--- src/rtl/msk_timing_acq.sv ---
// Symbol-timing acquisition for the MSK demodulator: sweeps midpoint_adj, scores
// each offset against the known preamble, locks to the best one and tracks it.
module msk_timing_acq #(
    parameter int          ADJ_MIN     = -9,
    parameter int          ADJ_MAX     = 9,
    parameter int          PRE_LEN     = 16,
    parameter logic [30:0] PREAMBLE    = 31'h0000A5F0,
    parameter int          SETTLE_SYMS = 2,
    parameter int          DWELL_SYMS  = 64,
    parameter int          MATCH_THR   = 15,
    parameter int          LOSS_SYMS   = 256,
    localparam int         SC_W        = $clog2(PRE_LEN + 1)
) (
    input  logic               clk,
    input  logic               reset_n,
    input  logic               enable,
    input  logic               data_in,
    input  logic               data_val_in,
    output logic signed [31:0] midpoint_adj,
    output logic               locked,
    output logic               frame_sync,
    output logic               sweep_fail,
    output logic [SC_W-1:0]    best_score,
    output logic [2:0]         state_o
);

    localparam int CNT_MAX = (SETTLE_SYMS > DWELL_SYMS) ? SETTLE_SYMS : DWELL_SYMS;
    localparam int CNT_W   = $clog2(CNT_MAX + 1);
    localparam int LOSS_W  = $clog2(LOSS_SYMS + 1);

    localparam logic [2:0] S_IDLE   = 3'd0;
    localparam logic [2:0] S_SETTLE = 3'd1;
    localparam logic [2:0] S_DWELL  = 3'd2;
    localparam logic [2:0] S_DECIDE = 3'd3;
    localparam logic [2:0] S_LOCKED = 3'd4;

    localparam logic [PRE_LEN-1:0] PRE_BITS    = PREAMBLE[PRE_LEN-1:0];
    localparam logic [SC_W-1:0]    FILL_FULL   = SC_W'(PRE_LEN);
    localparam logic [SC_W-1:0]    FILL_LAST   = SC_W'(PRE_LEN - 1);
    localparam logic [SC_W-1:0]    THR         = SC_W'(MATCH_THR);
    localparam logic [CNT_W-1:0]   SETTLE_LAST = CNT_W'(SETTLE_SYMS - 1);
    localparam logic [CNT_W-1:0]   DWELL_LAST  = CNT_W'(DWELL_SYMS - 1);
    localparam logic [LOSS_W-1:0]  LOSS_LAST   = LOSS_W'(LOSS_SYMS - 1);
    localparam logic signed [31:0] ADJ_LO      = 32'(ADJ_MIN);
    localparam logic signed [31:0] ADJ_HI      = 32'(ADJ_MAX);

    logic [2:0]          state_q, state_d;
    logic signed [31:0]  adj_q, adj_d;
    logic signed [31:0]  best_adj_q, best_adj_d;
    logic [PRE_LEN-1:0]  shreg_q, shreg_d;
    logic [SC_W-1:0]     fill_q, fill_d;
    logic [SC_W-1:0]     win_max_q, win_max_d;
    logic [SC_W-1:0]     best_score_q, best_score_d;
    logic [CNT_W-1:0]    cnt_q, cnt_d;
    logic [LOSS_W-1:0]   loss_cnt_q, loss_cnt_d;
    logic                locked_q, locked_d;
    logic                frame_sync_q, frame_sync_d;
    logic                sweep_fail_q, sweep_fail_d;

    logic [PRE_LEN-1:0]  win;
    logic [SC_W-1:0]     score;
    logic [SC_W-1:0]     win_max_new;
    logic                score_ok;

    function automatic logic [SC_W-1:0] match_score(input logic [PRE_LEN-1:0] w);
        logic [PRE_LEN-1:0] agree;
        logic [SC_W-1:0]    n;
        agree = ~(w ^ PRE_BITS);
        n     = '0;
        for (int i = 0; i < PRE_LEN; i++) begin
            n = n + SC_W'(agree[i]);
        end
        return n;
    endfunction

    function automatic logic [SC_W-1:0] fill_inc(input logic [SC_W-1:0] f);
        return (f == FILL_FULL) ? f : f + SC_W'(1);
    endfunction

    // Score of the window including the bit arriving this cycle.
    always_comb begin
        win         = {shreg_q[PRE_LEN-2:0], data_in};
        score       = match_score(win);
        score_ok    = (fill_q >= FILL_LAST);
        win_max_new = (score_ok && (score > win_max_q)) ? score : win_max_q;
    end

    always_comb begin
        state_d      = state_q;
        adj_d        = adj_q;
        best_adj_d   = best_adj_q;
        shreg_d      = shreg_q;
        fill_d       = fill_q;
        win_max_d    = win_max_q;
        best_score_d = best_score_q;
        cnt_d        = cnt_q;
        loss_cnt_d   = loss_cnt_q;
        locked_d     = locked_q;
        frame_sync_d = 1'b0;
        sweep_fail_d = 1'b0;

        if (!enable) begin
            state_d    = S_IDLE;
            adj_d      = '0;
            fill_d     = '0;
            win_max_d  = '0;
            cnt_d      = '0;
            loss_cnt_d = '0;
            locked_d   = 1'b0;
        end else begin
            case (state_q)
                S_IDLE: begin
                    state_d      = S_SETTLE;
                    adj_d        = ADJ_LO;
                    best_adj_d   = ADJ_LO;
                    best_score_d = '0;
                    fill_d       = '0;
                    win_max_d    = '0;
                    cnt_d        = '0;
                end
                S_SETTLE: begin
                    if (data_val_in) begin
                        if (cnt_q == SETTLE_LAST) begin
                            cnt_d   = '0;
                            state_d = S_DWELL;
                        end else begin
                            cnt_d = cnt_q + CNT_W'(1);
                        end
                    end
                end
                S_DWELL: begin
                    if (data_val_in) begin
                        shreg_d   = win;
                        fill_d    = fill_inc(fill_q);
                        win_max_d = win_max_new;
                        if (cnt_q == DWELL_LAST) begin
                            cnt_d = '0;
                            // Strict compare: on a tie the earlier (lower) offset wins.
                            if (win_max_new > best_score_q) begin
                                best_score_d = win_max_new;
                                best_adj_d   = adj_q;
                            end
                            if (adj_q < ADJ_HI) begin
                                adj_d     = adj_q + 32'sd1;
                                fill_d    = '0;
                                win_max_d = '0;
                                state_d   = S_SETTLE;
                            end else begin
                                state_d = S_DECIDE;
                            end
                        end else begin
                            cnt_d = cnt_q + CNT_W'(1);
                        end
                    end
                end
                S_DECIDE: begin
                    if (best_score_q >= THR) begin
                        adj_d      = best_adj_q;
                        fill_d     = '0;
                        loss_cnt_d = '0;
                        locked_d   = 1'b1;
                        state_d    = S_LOCKED;
                    end else begin
                        sweep_fail_d = 1'b1;
                        adj_d        = ADJ_LO;
                        best_adj_d   = ADJ_LO;
                        best_score_d = '0;
                        fill_d       = '0;
                        win_max_d    = '0;
                        cnt_d        = '0;
                        state_d      = S_SETTLE;
                    end
                end
                S_LOCKED: begin
                    if (data_val_in) begin
                        shreg_d = win;
                        fill_d  = fill_inc(fill_q);
                        if (score_ok && (score >= THR)) begin
                            frame_sync_d = 1'b1;
                            loss_cnt_d   = '0;
                        end else if (loss_cnt_q == LOSS_LAST) begin
                            locked_d     = 1'b0;
                            adj_d        = ADJ_LO;
                            best_adj_d   = ADJ_LO;
                            best_score_d = '0;
                            fill_d       = '0;
                            win_max_d    = '0;
                            cnt_d        = '0;
                            loss_cnt_d   = '0;
                            state_d      = S_SETTLE;
                        end else begin
                            loss_cnt_d = loss_cnt_q + LOSS_W'(1);
                        end
                    end
                end
                default: state_d = S_IDLE;
            endcase
        end
    end

    always_ff @(posedge clk or negedge reset_n) begin
        if (!reset_n) begin
            state_q      <= S_IDLE;
            adj_q        <= '0;
            best_adj_q   <= '0;
            fill_q       <= '0;
            win_max_q    <= '0;
            best_score_q <= '0;
            cnt_q        <= '0;
            loss_cnt_q   <= '0;
            locked_q     <= 1'b0;
            frame_sync_q <= 1'b0;
            sweep_fail_q <= 1'b0;
        end else begin
            state_q      <= state_d;
            adj_q        <= adj_d;
            best_adj_q   <= best_adj_d;
            fill_q       <= fill_d;
            win_max_q    <= win_max_d;
            best_score_q <= best_score_d;
            cnt_q        <= cnt_d;
            loss_cnt_q   <= loss_cnt_d;
            locked_q     <= locked_d;
            frame_sync_q <= frame_sync_d;
            sweep_fail_q <= sweep_fail_d;
        end
    end

    // Shift register contents only matter once fill qualifies them.
    always_ff @(posedge clk) begin
        shreg_q <= shreg_d;
    end

    assign midpoint_adj = adj_q;
    assign locked       = locked_q;
    assign frame_sync   = frame_sync_q;
    assign sweep_fail   = sweep_fail_q;
    assign best_score   = best_score_q;
    assign state_o      = state_q;

endmodule

--- config.mk ---
export PLATFORM = ihp-sg13g2
export DESIGN_NAME = msk_timing_acq
export DESIGN_NICKNAME = d
export VERILOG_FILES = /design/src/rtl/msk_timing_acq.sv
export SDC_FILE = /design/constraint.sdc
export NUM_CORES = 1
export LEC_CHECK = 0
export BUFFER_PORTS_ARGS = -buffer_cell sg13g2_buf_2
export CAP_MARGIN = 20
export CORE_MARGIN = 30
export CORE_UTILIZATION = 60
export DETAILED_ROUTE_END_ITERATION = 10
export PLACE_DENSITY = 0.81
export SLEW_MARGIN = 20
export SYNTH_ARGS = -nofsm -noshare
export SYNTH_HDL_FRONTEND = slang
export SYNTH_SLANG_ARGS = --single-unit
--- constraint.sdc ---
create_clock -name clk -period 4.7 [get_ports clk]
set_input_delay 0.235 -clock clk [delete_from_list [all_inputs] [get_ports clk]]
set_output_delay 0.235 -clock clk [all_outputs]
set_load 0.02 [all_outputs]
# == Yosys cells after proc, flatten, opt, wreduce, memory -nomap -nowiden ==
# Cells that the tools add are included.
# totals
register_bits,116
input_bits,5
out_inout_bits,43
word_cells,160
# classes
add_sub_neg,19
n_lt_le_gt_ge,6
n_eq_ne,29
mux,76
n_bitwise,2
n_reduce_logical,16
# ops
op,n
2-to-1 mux 32 bit,11
case mux 32 bit (4 select lines),2
2-to-1 mux 5 bit,20
2-to-1 mux 7 bit,9
adder 5 x 1 -> 5 bit,11
2-to-1 mux 9 bit,5
case mux 5 bit (4 select lines),2
case mux 7 bit (5 select lines),1
adder 32 x 2 -> 32 bit (second input constant),1
< comparator 32 x 5 -> 1 bit (second input constant),1
!= test 3 bit (second input constant),10
2-to-1 mux 3 bit,9
AND reduction 7 bit,3
case mux 9 bit (2 select lines),1
inverter 16 bit,1
>= comparator 5 x 4 -> 1 bit (second input constant),3
case mux 3 bit (5 select lines),1
case mux 5 bit (3 select lines),1
!= test 2 bit (second input constant),7
2-to-1 mux 1 bit,12
greater-than comparator 5 bit,2
adder 9 x 1 -> 9 bit (second input constant),1
equality test 9 x 8 -> 1 bit (second input constant),1
AND reduction 3 bit,3
other kinds (27),30

# == Longest topological paths before layout ==
# Gate-level depths: netlist (run 1).
# logic_depth
depth_word,25
depth_mapped,24
mapped_depth_nobuf,15

# == Worst setup path before layout (run 1) ==
# OpenSTA, ideal clock, no wires.
# synth_timing
kind,input to register
start,input port data_in
end,"register adj_q[26], in the netlist midpoint_adj[26]"
t_arrival_ns,2.703
setup_slack_ns,1.871
stages,24
n_path_buf,9
path_cell_list,buf_2 -> xor2_1 -> xnor2_1 -> xnor2_1 -> or3_1 -> buf_2 -> and2_1 -> buf_4 -> a221oi_1 -> nand3_1 -> buf_4 -> and2_1 -> buf_2 -> a221oi_1 -> or2_1 -> buf_2 -> a21o_1 -> buf_4 -> or2_1 -> buf_4 -> buf_4 -> nor2_1 -> o21ai_1 -> o21ai_1
# synth_between
elab_chain_cells,20
# synth_rtl
item,line_no,source
from (decl),17,"input logic data_in,"
inverter 16 bit,68,agree = ~(w ^ PRE_BITS);
adder 1 x 1 -> 2 bit,71,n = n + SC_W'(agree[i]);
adder 2 x 1 -> 3 bit,71,
adder 3 x 1 -> 4 bit,71,
adder 4 x 1 -> 5 bit,71,
adder 5 x 1 -> 5 bit (11 in a row),71,
>= comparator 5 x 4 -> 1 bit,178,if (score_ok && (score >= THR)) begin
logical AND 1 bit,178,
!= test 3 bit (no source line),-,
AND reduction 7 bit (no source line),-,
to (signal assigned),216,adj_q <= adj_d;
to (decl),48,"logic signed [31:0] adj_q, adj_d;"
# Every way passes these cells.
# A chain may end at the register's enable or synchronous reset.

# == Worst setup path in the final report (run 1) ==
# layout_timing
start,register shreg_q[6]
end,register best_adj_q[15]
# layout_between
elab_chain_cells,17
elab_cells_between_ends,20
cone_classes,add/sub: 9; order compare: 3; eq/ne: 2; mux: 1; bitwise: 2; reduce/logical: 3
# layout_rtl
item,line_no,source
from (decl),50,"logic [PRE_LEN-1:0] shreg_q, shreg_d;"
from (signal assigned),231,shreg_q <= shreg_d;
inverter 8 bit (no source line) *,-,
inverter 16 bit *,68,
adder 5 x 1 -> 5 bit * (9 in a row),71,
greater-than comparator 5 bit,85,win_max_new = (score_ok && (score > win_max_q)) ? score : win_max_q;
logical AND 1 bit,85,
2-to-1 mux 5 bit,85,
greater-than comparator 5 bit,139,if (win_max_new > best_score_q) begin
!= test 2 bit (no source line),-,
AND reduction 8 bit (no source line) *,-,
to (signal assigned),217,best_adj_q <= best_adj_d;
to (decl),49,"logic signed [31:0] best_adj_q, best_adj_d;"
# Every way passes the cells marked *; elsewhere a longest branch is shown, timed or not.

==> impl_metrics.tcl, run 1 <==
set metrics [dict create \
    cts_resized 0 \
    drtAntennaViolNets 0 \
    wl_metal3_um 12800 \
    wl_per_cell_um 26.3 \
    worst_slack_ns 0.996 \
    hold_ws_ns 0.102 \
    critPathTopFamily "compound AO/OA/AOI/OAI gates" \
    area.sequential_um2 5680 \
    wl_metal4_um 1020 \
    drv_fanout 1 \
    yosysSeqAreaShare_pct 40.7 \
    worst_pin_slew_ns 0.497 \
    cts_buffer_depth 3 \
    die_area_um2 45200 \
    die_h_um 213 \
    cp-startpoint "shreg_q[6]$_DFFE_PP_" \
    postCtsSetupBuffers 0 \
    internal-power_mw 3.67 \
    nFillCells 1085 \
    synthXorXnorAreaFrac_pct 3.85 \
    fin_skew_ns 0.0106 \
    synth.area.top_cells "dfrbpq_1, o21ai_1, nor2_1" \
    synth_comb_area_leader "simple AND/OR/NAND/NOR gates" \
    slowest_delay_ns 0.45 \
    gp_congestion 0.507 \
    root_buffer "buf_8" \
    antenna_cells 0 \
    first_iter_violations 449 \
    grt_max_degree 17 \
    postCtsHoldBufs 0 \
    outcome "finished, violations left" \
    hp-class "input pin to async pin" \
    overflow 0 \
    finalCritPeriodShare_pct 78.8 \
    syn_area_per_cell_um2 14.2 \
    reg2reg_from "shreg_q[6]$_DFFE_PP_" \
    core_area_um2 23000 \
    irDropWorstVdd_uv 5920 \
    cp.required_ns 4.94 \
    grt_pass1_wl_um 44900 \
    ys_types 34 \
    slew_headroom_pct 80.2 \
    fmax_mhz 270 \
    leakagePower_nw 566 \
    io_buffers 47 \
    crit_buf_inv 2 \
    synth_top_area_share_pct 40.7 \
    stdcell_area_um2 15700 \
    syn_inst 984 \
    row_count 40 \
    grt_antenna_before_repair 0 \
    grt_usage_pct 8.28 \
    first_global_vias 7057 \
    area_growth_pct 12.3 \
    cp-start-kind "flip-flop" \
    synth_simple_gate_area_share_pct 24.1 \
    die_width_um 213 \
    combPwrFrac_pct 40.7 \
    grt_setup_unrepaired "false" \
    ys.flop_type "dfrbpq_1" \
    setup_viol 0 \
    p_seq_share_pct 34.6 \
    insertion_delay_ns 0.37 \
    synth_area_um2 14000 \
    initial_core_util_pct 60.7 \
    finalWirelength_um 28300 \
    num_vias 7324 \
    drive_above_1_share_pct 9.75 \
    p_per_area_nw_per_um2 370 \
    synth-compound-area-share_pct 21.6 \
    nNetsFinal 1072 \
    synth-seq-cells 116 \
    viasPerCell 6.80 \
    cts_sinks 116 \
    wl_metal2_um 14500 \
    pin_count 48 \
    yosysTopAreaCell "dfrbpq_1" \
    cts_buffers 49 \
    place_hpwl_um 20500 \
    multi_input_area_um2 7250 \
    p_switching_mw 2.14 \
    violations "max-fanout violations" \
    switching_share_pct 36.8 \
    critPathMaxFanout 8 \
    cp_data_arrival_time_ns 3.94 \
    worstPathCellList "xnor2_1 -> xnor2_1 -> xnor2_1 -> o21ai_1 -> and2_1 -> a221oi_1 -> nand3_1 -> nand3_1 -> and4_1 -> nor3_1 -> o21ai_1 -> a22oi_1 -> o21ai_1 -> buf_1 -> buf_1 -> nand2_1 -> a22oi_1" \
    tritoncts "built" \
    maxSlewViolCount 0 \
    p_clk_share_pct 24.7 \
    worstSetupEndpointType "flip-flop" \
    dpl-instance-area_um2 14100 \
    crit_type "flip-flop to flip-flop" \
    finalCriticalPeriod_ns 3.70 \
    synthMuxAreaShare_pct 2.34 \
    drv_cap 0 \
    nWellTaps 0 \
    pre_cts_ws_ns 1.08 \
    firstDrtPassIters 5 \
    drc_errors 0 \
    slowest_stage "o21ai_1" \
    post-route-util_pct 68.2 \
    path_clk_slew_ns 0.03 \
    finalSetupTns_ns 0 \
    htree_num_levels 5 \
    yosys_warnings 1 \
    hold_viol 0 \
]
## cells by family after synthesis
| family | after synthesis |
|---|---|
| xor+xnor | 37 |
| buf+inv | 128 |
| other cells | 1 |
| compound gates | 294 |
| mux | 18 |
| flops | 116 |
| simple gates | 390 |
## cells in the final DEF, fill, tap and decap left out, types with 4 or more instances in the layout
cell and instances:
mux2_1 18, inv_1 49, o21ai_1 157, and3_1 8, nand2_1 87, or2_1 19
a221oi_1 38, a22oi_1 12, nand3_1 28, xor2_1 14, a21oi_2 4, tiehi 15
buf_16 16, buf_1 62, nand2b_1 14, a21o_1 29, and2_1 30, buf_2 47
nand4_1 12, a21oi_1 54, buf_8 33, and4_1 8, nor4_1 16, nor3_1 32
or3_1 5, nor2b_1 16, xnor2_1 23, dfrbpq_1 116, nor2_1 106
## state kept, by name (all words and copies together), names as in the netlist, 5 cells and up
signal and count:
best_adj_q 32, best_score 5, cnt_q 7, fill_q 5
loss_cnt_q 9, midpoint_adj 32, shreg_q 15, win_max_q 5
## layout make-up
class	count	area share, %
clock buffer	49	9.59
clock inverter	12	0.416
inverter	37	1.28
multi-input combinational	739	46.2
sequential	116	36.2
tie	15	0.694
timing repair buffer	109	5.59
## metal layers
metal / part of all wire, % / vias to the layer above / GRT usage [%]
Metal1: - / 3683 / -
Metal2: 51 / 3393 / 20.1
Metal3: 45 / 246 / 13.6
Metal4: 3.6 / 2 / 0.0778
Metal5: 0.0071 / - / 0
## synth_stat cells (4+ instances only)
library cell / n
and3_1: 8
nor2b_1: 16
nand4_1: 12
a21oi_1: 54
nand2b_1: 14
a21o_1: 29
nor3_1: 32
nor2_1: 106
and2_1: 30
inv_1: 37
buf_2: 19
nor4_1: 16
xnor2_1: 23
o21ai_1: 157
a22oi_1: 12
dfrbpq_1: 116
or3_1: 5
nand2_1: 87
a221oi_1: 38
buf_1: 58
and4_1: 8
or2_1: 19
xor2_1: 14
buf_4: 11
mux2_1: 18
a21oi_2: 4
nand3_1: 28
## final timing paths
check | end | slack (ns) | cells past startpoint
worst max register to register | best_adj_q[15]$_DFFE_PN0P_ | 1.0 | 17
worst min-delay path | best_adj_q[27]$_DFFE_PN0P_ | 0.10 | 1
worst min register to register | loss_cnt_q[8]$_DFFE_PN0P_ | 0.27 | 2
worst max-delay path | best_adj_q[15]$_DFFE_PN0P_ | 1.0 | 17
min in group clk | shreg_q[0]$_DFFE_PP_ | 0.10 | 2
max in group asynchronous | best_adj_q[7]$_DFFE_PN0P_ | 3.34 | 6
## stage by stage
step / instances / total power, mW
final: 1077 / 5.80
after detailed placement: 1016 / 4.32
after global routing: 1077 / 6.14
after global placement: 1016 / 4.28
after CTS: 1077 / 5.78
after floorplan: 998 / 3.93
## power groups by stage
stage	Clock [mW]	Sequential (mW)	Combinational, mW
6_report	1.43	2.01	2.36
5_1_grt	1.49	2.05	2.60
3_3_place_gp	0	2.01	2.26
4_1_cts	1.44	2.01	2.33
3_5_place_dp	0	2.02	2.30
2_1_floorplan	0	1.97	1.96
(Power assumes the default switching activity.)
==> inputs of run 2 (changes only) <==
==> constraint.sdc (replaced) <==
create_clock -name clk -period 3.5 [get_ports clk]
set_input_delay 0.175 -clock clk [delete_from_list [all_inputs] [get_ports clk]]
set_output_delay 0.175 -clock clk [all_outputs]
set_load 0.02 [all_outputs]
==> impl_metrics.tcl, run 2 (synthesis gave the netlist of run 1 again) <==
set metrics [dict create \
    leakagePower_nw 548 \
    worst_pin_slew_ns 0.360 \
    slew_headroom_pct 85.6 \
    violations "max-fanout violations" \
    core_area_um2 23000 \
    nNetsFinal 1093 \
    drtAntennaViolNets 0 \
    hold_ws_ns 0.0424 \
    pin_count 48 \
    drv_cap 0 \
    place_hpwl_um 20800 \
    area_growth_pct 13.8 \
    fmax_mhz 306 \
    die_h_um 213 \
    crit_buf_inv 2 \
    outcome "finished, violations left" \
    worstSetupEndpointType "flip-flop" \
    worstPathCellList "xnor2_1 -> xnor2_1 -> mux2_1 -> or3_1 -> and2_1 -> a221oi_1 -> a21oi_2 -> o21ai_1 -> and4_1 -> or2_1 -> o21ai_1 -> a221oi_1 -> o21ai_1 -> buf_8 -> buf_1 -> o21ai_1" \
    path_clk_slew_ns 0.02 \
    irDropWorstVdd_uv 17300 \
    htree_num_levels 5 \
    p_per_area_nw_per_um2 497 \
    num_vias 7459 \
    postCtsHoldBufs 0 \
    critPathTopFamily "compound AO/OA/AOI/OAI gates" \
    drc_errors 0 \
    first_global_vias 7261 \
    firstDrtPassIters 5 \
    hold_viol 0 \
    overflow 0 \
    maxSlewViolCount 0 \
    slowest_delay_ns 0.29 \
    cp_data_arrival_time_ns 3.50 \
    fin_skew_ns 0.00607 \
    viasPerCell 6.79 \
    wl_per_cell_um 26.3 \
    initial_core_util_pct 60.7 \
    setup_viol 0 \
    cp-start-kind "flip-flop" \
    io_buffers 47 \
    cts_buffer_depth 3 \
    grt_usage_pct 8.40 \
    tritoncts "built" \
    finalWirelength_um 28800 \
    final_cell_mix "o21ai_1, dfrbpq_1, nor2_1" \
    slowest_stage "a221oi_1" \
    nFillCells 1103 \
    crit_type "flip-flop to flip-flop" \
    root_buffer "buf_8" \
    grt_pass1_wl_um 45300 \
    mostFrequentLayoutCell "o21ai_1" \
    hp-class "input pin to async pin" \
    finalCriticalPeriod_ns 3.27 \
    gp_congestion 0.513 \
    first_iter_violations 565 \
    finalCritPeriodShare_pct 93.4 \
    grt_max_degree 17 \
    finalSetupTns_ns 0 \
    cts_sinks 116 \
    p_total_mw 7.90 \
    grt_setup_unrepaired "false" \
    die_area_um2 45200 \
    antenna_cells 0 \
    cp.required_ns 3.73 \
    critPathMaxFanout 8 \
    worst_path_most_repeated_cell "o21ai_1" \
    cts_buffers 49 \
    drive_above_1_share_pct 10.5 \
    grt_antenna_before_repair 0 \
    insertion_delay_ns 0.37 \
    row_count 40 \
    die_width_um 213 \
    drv_fanout 1 \
    nWellTaps 0 \
]
-- run 2: changes by cell type in the layout (fill, tap and decap cells not counted), sizes merged --
cell,previous run,this run
buf,158,179
-- run 2: repair_timing --
item | 4_1_cts | 5_1_grt
gates resized for setup | 0 | 1
setup endpoints to repair | 0 | 54
setup buffers | 0 | 11
hold endpoints to repair | 0 | 0
-- run 2: stage by stage --
stage	std cells	cell area [um^2]	util, %	worst slack [ns]
after CTS	1087	15800	68.6	0.153
final	1098	15900	69.1	0.230
after global placement	1026	14200	61.8	0.285
after floorplan	998	14100	-	0.698
after global routing	1098	15900	69.1	0.00726
after detailed placement	1026	14200	61.8	0.183
-- run 2: layout make-up --
class | instances | area (um^2) | area share [%]
multi-input combinational | 739 | 7250 | 45.6
sequential | 116 | 5680 | 35.8
clock buffer | 49 | 1500 | 9.46
timing repair buffer | 130 | 1080 | 6.79
inverter | 37 | 201 | 1.27
tie | 15 | 109 | 0.685
clock inverter | 12 | 65.3 | 0.411
-- run 2: worst reg2reg max path: cells and delay by family, from the launching register on --
kind | cells | stage delay [ns]
AND/OR/NAND/NOR | 4 | 0.74
XOR/XNOR | 2 | 0.36
buffers and inverters | 2 | 0.30
AO/OA/AOI/OAI | 7 | 1.32
flip-flops | 1 | 0.22
multiplexers | 1 | 0.21
-- run 2: per-layer routing --
| layer | track usage, % | up-vias | wire, um |
|---|---|---|---|
| Metal1 | - | 3734 | - |
| Metal2 | 20.6 | 3436 | 14600 |
| Metal3 | 13.5 | 283 | 12800 |
| Metal4 | 0.185 | 6 | 1360 |
| Metal5 | 0 | - | 48 |
-- run 2: path summary, 6_finish.rpt --
path	start	to	slack [ns]	cells past startpoint
min reg2reg	loss_cnt_q[8]$_DFFE_PN0P_	loss_cnt_q[8]$_DFFE_PN0P_	0.27	2
max in group asynchronous	reset_n	best_score[3]$_DFFE_PN0P_	2.47	5
min in group clk	enable	frame_sync$_DFF_PN0_	0.04	3
min	reset_n	midpoint_adj[23]$_DFFE_PN0P_	0.04	1
max	shreg_q[10]$_DFFE_PP_	best_adj_q[30]$_DFFE_PN0P_	0.23	16
max reg2reg	shreg_q[10]$_DFFE_PP_	best_adj_q[30]$_DFFE_PN0P_	0.23	16
-- run 2: where the power goes --
part	switching (mW)	total [mW]	internal, mW
sequential	0.317	2.71	2.39
clock	0.544	1.91	1.36
combinational	2.03	3.28	1.25
total	2.89	7.90	5.00
==> inputs of run 3 (changes only) <==
--- a/config.mk
+++ b/config.mk
@@ -8,9 +8,10 @@
 export BUFFER_PORTS_ARGS = -buffer_cell sg13g2_buf_2
 export CAP_MARGIN = 20
 export CORE_MARGIN = 30
-export CORE_UTILIZATION = 60
+export CORE_UTILIZATION = 56
 export DETAILED_ROUTE_END_ITERATION = 10
-export PLACE_DENSITY = 0.81
+export PLACE_DENSITY = 0.79
+export REMOVE_ABC_BUFFERS = 1
 export SLEW_MARGIN = 20
 export SYNTH_ARGS = -nofsm -noshare
 export SYNTH_HDL_FRONTEND = slang
==> constraint.sdc (replaced) <==
create_clock -name clk -period 2.99 [get_ports clk]
set_input_delay 0.1495 -clock clk [delete_from_list [all_inputs] [get_ports clk]]
set_output_delay 0.1495 -clock clk [all_outputs]
set_load 0.02 [all_outputs]
==> impl_metrics.tcl, run 3 (synthesis gave the netlist of run 1 again) <==
set metrics [dict create \
    outcome "finished, violations left" \
    violations "max-fanout violations, negative setup slack" \
    overflow 0 \
    fmax_mhz 322 \
    drv_fanout 1 \
    irDropWorstVdd_uv 10500 \
    grt_pass1_wl_um 46300 \
    finalWirelength_um 31100 \
    area_growth_pct 22.3 \
    drc_errors 0 \
    finalCriticalPeriod_ns 3.11 \
    worst_pin_slew_ns 0.464 \
    cp.required_ns 3.24 \
    final_cell_mix "o21ai_1, dfrbpq_1, buf_1" \
    io_buffers 47 \
    maxSlewViolCount 0 \
    grt_setup_unrepaired "true" \
    hp-class "input pin to flip-flop" \
    post-route-util_pct 70.0 \
    hold_ws_ns 0.0293 \
    gp_congestion 0.503 \
    core_area_um2 24400 \
    drive_above_1_share_pct 16.1 \
    finalSetupTns_ns -2.89 \
    cp_data_arrival_time_ns 3.35 \
    grt_usage_pct 8.01 \
    p_total_mw 10.3 \
    wl_per_cell_um 26.9 \
    cts_sinks 116 \
    place_hpwl_um 21500 \
    finalCritPeriodShare_pct 104 \
    cts_buffer_depth 3 \
    grt_antenna_before_repair 0 \
    grt_max_degree 17 \
    row_count 41 \
    mostFrequentLayoutCell "o21ai_1" \
    wl_metal4_um 2000 \
    worst_slack_ns -0.118 \
    min_delay_path_depth 2 \
    root_buffer "buf_8" \
    worstSetupEndpointType "flip-flop" \
    wl_metal3_um 13400 \
    die_h_um 218 \
    tritoncts "built" \
    path_clk_slew_ns 0.03 \
    critPathMaxFanout 8 \
    pin_count 48 \
    hold_viol 0 \
    die_area_um2 47500 \
    nWellTaps 0 \
    setup_viol 37 \
    first_global_vias 7317 \
    reg2reg_depth 21 \
    cts_buffers 49 \
    crit_type "flip-flop to flip-flop" \
    wl_metal2_um 15600 \
    antenna_cells 0 \
    p_per_area_nw_per_um2 601 \
    drtAntennaViolNets 0 \
    cp-start-kind "flip-flop" \
    initial_core_util_pct 57.2 \
    htree_num_levels 5 \
    die_width_um 218 \
    firstDrtPassIters 5 \
    slew_headroom_pct 81.5 \
    nNetsFinal 1151 \
    insertion_delay_ns 0.37 \
    leakagePower_nw 591 \
    first_iter_violations 585 \
    fin_skew_ns 0.00585 \
    num_vias 7802 \
    drv_cap 0 \
    viasPerCell 6.75 \
]
==> run 3: changes by cell type in the layout (fill, tap and decap cells not counted), moves of 9 or more <==
cell	change
buf_1	+27
buf_16	+9
buf_8	+11
nand2_1	-21
nand2_2	+21
==> run 3: area by class of cell <==
type / count / area, um^2
Clock buffer: 49 / 1500
Timing Repair Buffer: 188 / 2080
Fill cell: 1128 / 7330
Clock inverter: 12 / 65.3
Multi-Input combinational cell: 739 / 7420
Sequential cell: 116 / 5690
Inverter: 37 / 201
Tie cell: 15 / 109
==> run 3: worst paths after layout <==
| path | start | to | slack [ns] |
|---|---|---|---|
| setup / recovery | shreg_q[12]$_DFFE_PP_ | best_adj_q[10]$_DFFE_PN0P_ | -0.12 |
| hold / removal | data_in | shreg_q[0]$_DFFE_PP_ | 0.03 |
| setup reg to reg | shreg_q[12]$_DFFE_PP_ | best_adj_q[10]$_DFFE_PN0P_ | -0.12 |
| hold reg to reg | loss_cnt_q[8]$_DFFE_PN0P_ | loss_cnt_q[8]$_DFFE_PN0P_ | 0.27 |
| max in group asynchronous | reset_n | midpoint_adj[13]$_DFFE_PN0P_ | 2.15 |
| min in group asynchronous | reset_n | midpoint_adj[5]$_DFFE_PN0P_ | 0.04 |
==> run 3: timing repair <==
action                                 in CTS  in global routing
setup endpoints to repair                  66                 83
resized for setup                           0                 88
setup buffers                              13                 37
pin swaps                                   8                 61
hold buffers                                2                  0
endpoints found under the hold margin       1                  0
==> run 3: stage by stage <==
stage	setup slack, ns	cell area, um^2	instances
6_report	-0.118	17100	1156
5_1_grt	-0.333	17100	1156
4_1_cts	0.0103	16200	1121
3_5_place_dp	-0.177	14500	1045
3_3_place_gp	0.00486	14500	1045
2_1_floorplan	-0.255	13200	907
==> run 3: metal layers <==
metal	track usage, %	vias up	part of all wire (%)
Metal3	13.2	394	43
Metal5	0	-	0.19
Metal1	-	3852	-
Metal4	0.0273	8	6.4
Metal2	19.4	3548	50
==> run 3: where the power goes <==
part	internal, mW	switching [mW]
clock	1.59	0.632
sequential	2.80	0.366
combinational	2.10	2.77
==> run 3: critical path, cell delays in order, from the launching register on <==
cell and delay, ns:
dfrbpq_2 0.19, xnor2_1 0.13, xnor2_1 0.19, buf_1 0.13
xnor2_1 0.11, o21ai_1 0.09, buf_2 0.11, buf_8 0.08
and4_1 0.08, or3_1 0.13, o21ai_1 0.24, buf_1 0.14
a221oi_1 0.08, a21oi_1 0.12, and4_1 0.22, o21ai_1 0.11
a221oi_1 0.28, buf_1 0.14, o21ai_1 0.11, buf_8 0.12
buf_8 0.08, a21o_1 0.11
